$ cat config.mk
export PLATFORM = ihp-sg13g2
export DESIGN_NAME = ksa_pipe
export DESIGN_NICKNAME = d
export VERILOG_FILES = /design/src/rtl/ksa_pkg.sv /design/src/rtl/ksa_prefix_stage.sv /design/src/rtl/ksa_pipe.sv
export SDC_FILE = /design/constraint.sdc
export NUM_CORES = 1
export LEC_CHECK = 0
export BUFFER_PORTS_ARGS = -buffer_cell sg13g2_buf_2
export CAP_MARGIN = 10
export CORE_UTILIZATION = 50
export CTS_CLUSTER_SIZE = 6
export DETAILED_ROUTE_END_ITERATION = 10
export PLACE_DENSITY = 0.82
export SLEW_MARGIN = 20
export SYNTH_ARGS = -nofsm -noshare
export SYNTH_HDL_FRONTEND = slang
export SYNTH_SLANG_ARGS = --single-unit
$ cat constraint.sdc
create_clock -name clk -period 1.9 [get_ports clk]
set_clock_uncertainty 0.1 [all_clocks]
set_input_delay 0.095 -clock clk [delete_from_list [all_inputs] [get_ports clk]]
set_output_delay 0.095 -clock clk [all_outputs]
set_load 0.01 [all_outputs]
$ cat src/rtl/ksa_pkg.sv
// Shared definitions for the pipelined Kogge-Stone adder: level count helper
// and the bundle that travels between prefix stages.
package ksa_pkg;

    // Widest operand the stage bundle can carry; bits above N stay zero.
    localparam int KSA_MAX_N = 128;

    typedef struct packed {
        logic                 valid;
        logic                 cin;
        logic [KSA_MAX_N-1:0] p;
        logic [KSA_MAX_N-1:0] g_grp;
        logic [KSA_MAX_N-1:0] p_grp;
    } ksa_stage_t;

    function automatic int ksa_levels(input int n);
        return $clog2(n);
    endfunction

endpackage

$ cat src/rtl/ksa_prefix_stage.sv
// One Kogge-Stone prefix level at distance DIST, followed by its pipeline
// register. The original p vector, cin and valid ride along untouched.
module ksa_prefix_stage
    import ksa_pkg::*;
#(
    parameter int N    = 32,
    parameter int DIST = 1
) (
    input  logic       clk,
    input  logic       reset,
    input  logic       en,
    input  ksa_stage_t stage_in,
    output ksa_stage_t stage_out
);

    ksa_stage_t nxt;

    always_comb begin
        nxt = stage_in;
        // Bits below DIST have no partner at i-DIST and keep their group terms.
        for (int i = DIST; i < N; i++) begin
            nxt.g_grp[i] = stage_in.g_grp[i] | (stage_in.p_grp[i] & stage_in.g_grp[i-DIST]);
            nxt.p_grp[i] = stage_in.p_grp[i] & stage_in.p_grp[i-DIST];
        end
    end

    always_ff @(posedge clk) begin
        if (!reset) begin
            stage_out <= '0;
        end else if (en) begin
            stage_out <= nxt;
        end
    end

endmodule

$ cat src/rtl/ksa_pipe.sv
// Pipelined, flow-controlled Kogge-Stone adder: pg stage, LEVELS prefix
// stages and a sum/carry output register, all under one global stall.
module ksa_pipe
    import ksa_pkg::*;
#(
    parameter int N      = 32,
    parameter int LEVELS = ksa_levels(N)
) (
    input  logic         clk,
    input  logic         reset,
    input  logic         in_valid,
    output logic         in_ready,
    input  logic [N-1:0] a,
    input  logic [N-1:0] b,
    input  logic         cin,
    output logic         out_valid,
    input  logic         out_ready,
    output logic [N-1:0] s,
    output logic         cout
);

    // Handshake: a transfer happens on a clk edge where valid & ready are both
    // high. The whole pipe advances only when the output slot is empty or is
    // being consumed, so in_ready is that advance condition.
    logic adv;

    ksa_stage_t   stage0_nxt;
    ksa_stage_t   stage0_q;
    ksa_stage_t   chain [LEVELS+1];
    logic [N-1:0] g_top;
    logic [N-1:0] p_top;
    logic [N-1:0] carry;
    logic         unused_final;

    assign adv      = ~out_valid | out_ready;
    assign in_ready = adv;

    always_comb begin
        stage0_nxt                = '0;
        stage0_nxt.valid          = in_valid;
        stage0_nxt.cin            = cin;
        stage0_nxt.p[N-1:0]       = a ^ b;
        stage0_nxt.p_grp[N-1:0]   = a ^ b;
        stage0_nxt.g_grp[N-1:0]   = a & b;
        // Fold cin into bit 0 so the prefix tree yields carries including cin.
        stage0_nxt.g_grp[0]       = (a[0] & b[0]) | ((a[0] ^ b[0]) & cin);
    end

    always_ff @(posedge clk) begin
        if (!reset) begin
            stage0_q <= '0;
        end else if (adv) begin
            stage0_q <= stage0_nxt;
        end
    end

    assign chain[0] = stage0_q;

    for (genvar k = 0; k < LEVELS; k++) begin : g_level
        ksa_prefix_stage #(
            .N    (N),
            .DIST (1 << k)
        ) u_stage (
            .clk       (clk),
            .reset     (reset),
            .en        (adv),
            .stage_in  (chain[k]),
            .stage_out (chain[k+1])
        );
    end

    assign g_top        = chain[LEVELS].g_grp[N-1:0];
    assign p_top        = chain[LEVELS].p[N-1:0];
    assign carry        = {g_top[N-2:0], chain[LEVELS].cin};
    assign unused_final = ^chain[LEVELS];

    always_ff @(posedge clk) begin
        if (!reset) begin
            out_valid <= 1'b0;
            s         <= '0;
            cout      <= 1'b0;
        end else if (adv) begin
            out_valid <= chain[LEVELS].valid;
            s         <= p_top ^ carry;
            cout      <= g_top[N-1];
        end
    end

endmodule

Word level (Yosys, flattened, before mapping):

Cells that the tools add are included.

* bitwise logic cells: 380

Operators with widths (number)
* $and 1x1->1: 244
* $or 1x1->1: 131
* $xor 32x32->32: 2
* $and 32x32->32: 1
* $not 1->1: 1
* $xor 1x1->1: 1

* register bits after elaboration: 558
* input bits: 69
* output and inout port bits: 35

Logic depth before layout (Yosys ltp):

Gate-level depths: netlist of the first run.

* depth in word-level cells: 3
* mapped depth: 9
* gate-level depth less buffers: 4

Cells and area by module:

Synthesis of the first run repeated with hierarchy kept, for this count alone.

* cells, all modules: 6967
* area, all modules: 167806.6 sq um

By module, submodules not included
* ksa_prefix_stage (g_level[0].u_stage): cells each 1318, area each 32221.9 sq um, times used 1
* ksa_prefix_stage (g_level[1].u_stage): cells each 1316, area each 31924.4 sq um, times used 1
* ksa_prefix_stage (g_level[4].u_stage): cells each 1283, area each 31904.4 sq um, times used 1
* ksa_prefix_stage (g_level[2].u_stage): cells each 1310, area each 31761.1 sq um, times used 1
* ksa_prefix_stage (g_level[3].u_stage): cells each 1302, area each 31323.8 sq um, times used 1
* ksa_pipe: cells each 438, area each 8671.0 sq um, times used 1

Worst setup path after synthesis of the first run:

Ideal clock, no wire load.

* path type: register -> register
* from: reg out_valid
* to: reg g_level[0].u_stage.stage_out[266] in the netlist's numbering
* data arrival time: 0.847 ns
* required time: 1.675 ns
* stages on the path, launching flop included: 10
* setup time: 0.125 ns
* clock period less this slack: 1.072 ns
* setup slack: 0.828 ns
* path buffers: 5
* cell sequence: dfrbpq_1 -> nor2b_2 -> buf_8 -> inv_8 -> buf_16 -> buf_16 -> buf_16 -> buf_16 -> nand2_2 -> a21oi_2

* longest elaborated chain between the ends: 2

Ends and longest elaborated chain
* start: declaration: line ksa_pipe.sv:16 `output logic out_valid,`
* start signal: assignment: line ksa_pipe.sv:83 `out_valid <= chain[LEVELS].valid;`
* $not 1->1: line ksa_pipe.sv:35 `assign adv = ~out_valid | out_ready;`
* $or 1x1->1: line ksa_pipe.sv:35
* end signal: assignment: line ksa_prefix_stage.sv:31 `stage_out <= nxt;`
* end: declaration: line ksa_prefix_stage.sv:13 `output ksa_stage_t stage_out`

No other way between the ends.
A chain may end at the register's enable or synchronous reset.

Worst setup path after layout of the first run:

* from: reg out_valid
* to: reg stage0_q, in the netlist chain[2086]

* longest elaborated chain between the ends: 2

Ends and longest elaborated chain
* $not 1->1: line ksa_pipe.sv:35
* $or 1x1->1: line ksa_pipe.sv:35
* end signal: assignment: line ksa_pipe.sv:53 `stage0_q <= stage0_nxt;`
* end: declaration: line ksa_pipe.sv:28 `ksa_stage_t stage0_q;`

No other way between the ends.

==> results of run 1 <==
flip-flops by register name (all words and copies together), names as in the netlist:
signal                     count
g_level.u_stage.stage_out    428
s                             32
cout                           1
chain                         66
out_valid                      1
per-stage QoR:
step | instances | total power [W] | util [%] | cell area (µm²)
after floorplan | 2850 | 0.0161 | - | 48000
after CTS | 3252 | 0.0286 | 62.1 | 54300
after global routing | 3252 | 0.0292 | 62.1 | 54300
after global placement | 3038 | 0.0162 | 54.4 | 47500
after detailed placement | 3040 | 0.0163 | 54.4 | 47600
final | 3252 | 0.0287 | 62.1 | 54300
report_power, final:
| part | switching, W | internal [W] | total (W) |
|---|---|---|---|
| Combinational | 0.000503 | 0.000326 | 0.000830 |
| Sequential | 0.000162 | 0.0154 | 0.0155 |
| Clock | 0.00374 | 0.00861 | 0.0123 |
| Total | 0.00440 | 0.0243 | 0.0287 |
kinds of logic (layout without fill, tap and decap cells):
logic type                Yosys count  in the layout  synth area share [%]
buffers and inverters             210            612                  8.30
DFF                               528            528                  58.5
other                               1            528                0.0164
and+or+nand+nor                   667            667                  12.3
xor gates and xnor gates           64             64                  2.10
AOI/OAI and AO/OA                 853            853                  18.7
what timing repair did:
action | CTS | global route
setup endpoints to repair | 0 | 16
endpoints found under the hold margin | 66 | 0
hold buffers | 99 | 0
gates resized for setup | 0 | 6
layout make-up:
cell class                      count  area, µm²
Multi-Input combinational cell   1584      14700
Inverter                            3       29.0
Timing Repair Buffer              496       4800
Sequential cell                   528      25900
Tie cell                          528       3830
Fill cell                        4009      33200
Clock buffer                      113       5130
layer usage:
layer / global-route usage [%] / up-vias / routed length, µm
Metal5: 0 / - / 100
Metal4: 0.287 / 14 / 4000
Metal3: 15.2 / 624 / 36200
Metal2: 26.5 / 9034 / 46800
Metal1: - / 9706 / -
cell usage in the layout, fill, tap and decap left out:
master / instances
nor2b_2: 1
dlygate4sd3_1: 99
buf_8: 3
inv_1: 2
o21ai_1: 196
buf_16: 113
buf_2: 134
xnor2_1: 64
tiehi: 528
buf_1: 259
a21oi_2: 100
nand2_1: 437
nand3_1: 129
inv_8: 1
a21oi_1: 557
dfrbpq_1: 528
nand2_2: 100
buf_4: 1
critical path, stage by stage, from the launching register on:
cell	delay (ns)
dfrbpq_1	0.18
nor2b_2	0.14
inv_8	0.05
buf_2	0.14
buf_2	0.13
buf_2	0.14
buf_2	0.16
nand3_1	0.12
dlygate4sd3_1	0.40
a21oi_1	0.11
how the worst max path moves through the flow:
| stage | start | end | slack [ns] |
|---|---|---|---|
| final | out_valid | chain[2086] | 0.10 |
| after global routing | out_valid | chain[2086] | 0.002 |
| after CTS | out_valid | chain[2058] | 0.08 |
| after detailed placement | reset | g_level[2].u_stage.stage_out[281] | 0.25 |
| after global placement | out_valid | chain[2072] | 0.42 |
| after floorplan | out_valid | g_level[0].u_stage.stage_out[266] | 0.83 |
==> impl_results.md, run 1 <==
- CTS buffer count: approximately 110
- Synthesized area: 44200 µm²
- R2R setup slack: approximately 0.1 ns
- #FFs+latches synth: 528
- Avg Cell Area, Syn: between 15 and 20 µm²
- Final nets: ~3300
- Top post-synthesis cells by count: 557 x a21oi_1, 528 x dfrbpq_1, 437 x nand2_1, 196 x o21ai_1, 129 x nand3_1
- Clock slew at reported path FFs: about 0.02 ns
- WP data required: 1.97 ns
- Max-fanout violation count: 1
- CTS max path bufs: 3
- Total wire length: 87100 µm
- Worst Hold Launch: reset
- Top cells by area in the synthesized netlist: dfrbpq_1 59%, a21oi_1 11%, nand2_1 7.2%
- Largest net degree at the start of global routing: 17
- Synth area leader: dfrbpq_1
- First-pass GRT wire length: 138000 µm
- Remaining antenna violation count after routing: 0
- Pre-CTS WS: between 0.2 and 0.3 ns
- WL/cell: 26.8 µm
- Post-CTS Setup Inserts: 0
- Status: finished, violations left
- Path depth of the worst reg2reg path: 9
- Clk Latency, worst-skew pair: 0.33 ns
- Pre-antenna DRT Iters: 5
- Die Ht: around 330 µm
- Port bufs: 103
- Total gr overflow: 0
- Post-synthesis sequential area ratio: 58.5%
- Failing checks: fanout limit
- Vias in the first global route: approximately 20000
- Peak supply drop: 0.0418 V
- Final max-slew violation count: 0
- Crit Path Class: flip-flop to flip-flop
- WHS: ~0.065 ns
- Worst setup EP type: flip-flop
- Setup-failing EPs final: 0
- Sink Count: 528
- Hold Path End: g_level[2].u_stage.stage_out[132]
- Count leader, synth: a21oi_1
- Synthesis-to-layout area growth: 22.9%
- Worst Hold Class: input pin to flip-flop
- Clock root buffer: buf_16
- CTS tree: built
- Vias/cell: about 6.0
- H-tree depth: 4
- CP arrival: 1.87 ns
- Synth Instances: 2323
- CP Max Fanout: 8
- Share of cells above drive strength 1: 13.9%
- Initial Util: 50.5%
- P per Cell Area: between 500 and 600 nW/µm²
- Hold depth: 4
- End of the worst register-to-register path: chain[2086]
- RSZ-0062 raised after global routing: no
- Core Box Area: slightly below 90000 µm²
- Vias: 19400
- Yosys cell types: 17
- Gpl congestion: slightly above 0.5
- Final Hold Viols: 0
- Ys Warns: 1
- Tot GR Track Use: 10.2%
- FP Rows: between 70 and 80
- Measured slew at the worst slew-check pin: 0.274 ns
- DRC: 0
- Leakage power: 2490 nW
- DR iter-0 viols: 1317
- RR Startpoint: out_valid
- HPWL after DPL: 60700 µm
- Diodes inserted: 0
- Final TNS setup: 0 ns
- # Taps: 0
- Die width: between 300 and 400 µm
- Final worst-path cycle share: about 95%
- Ports: 104
- Setup ws final: roughly 0.1 ns
- Worst setup SP type: flip-flop
- DIE AREA: 110000 µm²
- Slew HR: between 80% and 90%
- Synth top area share: 58.5%
- Synth Flop Type: dfrbpq_1
- Max Clk Rate: 556 MHz
- Tmin final: 1.80 ns
- Max-Cap Viols: 0
- Initial antenna violation count: 0
Note: power is estimated with default switching activity, not from simulation.
==> run 2, diff against run 1 <==
--- a/config.mk
+++ b/config.mk
@@ -8,6 +8,7 @@
 export BUFFER_PORTS_ARGS = -buffer_cell sg13g2_buf_2
 export CAP_MARGIN = 10
 export CORE_UTILIZATION = 50
+export CTS_BUF_LIST = sg13g2_buf_4
 export CTS_CLUSTER_SIZE = 6
 export DETAILED_ROUTE_END_ITERATION = 10
 export PLACE_DENSITY = 0.82
==> impl_results.md, run 2 (same netlist as run 1, synthesis figures left out) <==
- CTS max path bufs: 3 (unchanged)
- Metal3 wire len: 35300 µm (-2.3%)
- Vias in the first global route: 19700 (-1.4%)
- Post-CTS Setup Inserts: 0 (unchanged)
- First-pass GRT wire length: 130000 µm (-5.9%)
- Routed length on Metal4: 2240 µm (-44%)
- Max Clk Rate: 558 MHz (+0.48%)
- Worst setup SP type: flip-flop
- Commonest non-fill, non-tap cell in the layout: a21oi_1
- Storage element area: 25900 µm² (unchanged)
- Max-fanout violation count: 1 (unchanged)
- Diodes inserted: 0 (unchanged)
- Final worst-path cycle share: 94.3% (-0.46 points)
- Worst Hold Class: input pin to flip-flop
- Sink Count: 528 (unchanged)
- Clock root buffer: buf_4
- Fillers: 4426 (+10%)
- Die width: 332 µm (unchanged)
- DR iter-0 viols: 1009 (-23%)
- Measured slew at the worst slew-check pin: 0.269 ns (-0.00537 ns)
- CTS buffer count: 109 (+3.8%)
- Slew HR: 89.3% (+0.21 points)
- Area of the multi-input gates: 14700 µm² (unchanged)
- Vias/cell: 5.71 (-4.2%)
- Peak supply drop: 0.00980 V (-77%)
- DRC: 0 (unchanged)
- Register name with the most flops: g_level.u_stage.stage_out
- # Taps: 0 (unchanged)
- Leakage power: 2560 nW (+2.5%)
- Tmin final: 1.79 ns (-0.00868 ns)
- Metal4 Track Usage GR: 0.134% (-0.15 points)
- Max FFs per register: 428 (unchanged)
- Largest net degree at the start of global routing: 17 (unchanged)
- Port bufs: 103 (unchanged)
- Grt peak-use layer: Metal2
- Remaining antenna violation count after routing: 0 (unchanged)
- P per Cell Area: 412 nW/µm² (-22%)
- Final instance area: 51000 µm² (-6.1%)
- WP data required: 2.13 ns (+0.16 ns)
- Failing checks: fanout limit
- Worst setup EP type: flip-flop
- Total gr overflow: 0 (unchanged)
- Max-Cap Viols: 0 (unchanged)
- Final TNS setup: 0 ns (unchanged)
- Final max-slew violation count: 0 (unchanged)
- Clock slew at reported path FFs: 0.04 ns (+0.02 ns)
- FP Rows: 78 (unchanged)
- DIE AREA: 110000 µm² (unchanged)
- CTS tree: built
- Commonest cells after routing, fill and taps aside: 557 x a21oi_1, 528 x dfrbpq_1, 528 x tiehi, 437 x nand2_1, 260 x buf_1
- Initial antenna violation count: 0 (unchanged)
- Metal2 Track Usage GR: 23.7% (-2.7 points)
- Ports: 104 (unchanged)
- H-tree depth: 4 (unchanged)
- Die Ht: 332 µm (unchanged)
- WL/cell: 24.7 µm (-7.7%)
- HPWL after DPL: 60700 µm (unchanged)
- Gpl congestion: 0.507 (unchanged)
- CP arrival: 2.02 ns (+0.15 ns)
- Crit Path Class: flip-flop to flip-flop
- GR Layer Usage Metal3: 15.0% (-0.23 points)
- Vias: 18700 (-3.5%)
- Clk Latency, worst-skew pair: 0.46 ns (+0.13 ns)
- Share of cells above drive strength 1: 13.9% (-0.067 points)
- Total wire length: 80900 µm (-7.1%)
- Status: finished, violations left
- Initial Util: 50.5% (unchanged)
- Core Box Area: 87500 µm² (unchanged)
- CP Max Fanout: 8 (unchanged)
- Final Hold Viols: 0 (unchanged)
- DP Area: 47600 µm² (unchanged)
- DRT Metal2 WL: 43200 µm (-7.6%)
- Setup-failing EPs final: 0 (unchanged)
- Tot GR Track Use: 9.51% (-0.71 points)
- Final nets: 3321 (+0.18%)
- Synthesis-to-layout area growth: 15.3%
- Pre-antenna DRT Iters: 5 (unchanged)
- RSZ-0062 raised after global routing: no
-- run 2: changes by cell type in the layout (fill, tap and decap cells not counted) --
cell           before  now
inv_4               0    1
buf_4               1  115
inv_1               2   21
buf_16            113    0
buf_2             134  132
dlygate4sd3_1      99  101
buf_1             259  260
inv_2               0    1
-- run 2: cell type report --
| class | instances | share of cell area (%) |
|---|---|---|
| Clock buffer | 113 | 3.22 |
| Timing Repair Buffer | 498 | 9.48 |
| Clock inverter | 21 | 0.238 |
| Inverter | 3 | 0.0569 |
| Sequential cell | 528 | 50.7 |
| Multi-Input combinational cell | 1584 | 28.7 |
| Tie cell | 528 | 7.52 |
-- run 2: per-stage QoR --
stage / power, W / hold slack, ns / setup WS [ns] / instances / utilization, %
finish: 0.0210 / 0.0865 / 0.109 / 3275 / 58.3
global route: 0.0216 / 0.0118 / 0.00442 / 3275 / 58.3
CTS: 0.0210 / 0.0555 / 0.0783 / 3275 / 58.3
detailed placement: 0.0163 / 0.173 / 0.251 / 3040 / 54.4
global placement: 0.0162 / 0.171 / 0.417 / 3038 / 54.4
floorplan: 0.0161 / 0.0996 / 0.828 / 2850 / -
-- run 2: path summary, 6_finish.rpt --
kind                                          from                               end  slack (ns)  depth (start not counted)
setup reg to reg                         out_valid                       chain[2059]        0.11                          9
hold / removal                            in_valid                       chain[2315]        0.09                          4
setup / recovery                         out_valid                       chain[2059]        0.11                          9
hold reg to reg   g_level[3].u_stage.stage_out[23]  g_level[3].u_stage.stage_out[23]        0.20                          2
-- run 2: routing by layer --
layer   share of wire [%]  up-vias
Metal5               0.12        -
Metal4                2.8        7
Metal3                 44      377
Metal2                 53     8573
Metal1                  -     9739
-- run 2: timing repair --
action | CTS | global route
resized for setup | 0 | 6
hold endpoints to repair | 98 | 0
hold buffers | 101 | 0
setup endpoints to repair | 0 | 16
-- run 2: critical path, stage by stage (launching register included) --
cell	delay [ns]
dfrbpq_1	0.18
nor2b_2	0.14
inv_8	0.05
buf_8	0.09
buf_1	0.17
buf_2	0.17
buf_2	0.15
nand3_1	0.12
dlygate4sd3_1	0.42
a21oi_1	0.08
-- run 2: where the power goes --
part	switching [W]	internal, W
registers	0.000157	0.0153
clock network	0.00256	0.00221
logic	0.000483	0.000326
total	0.00320	0.0178
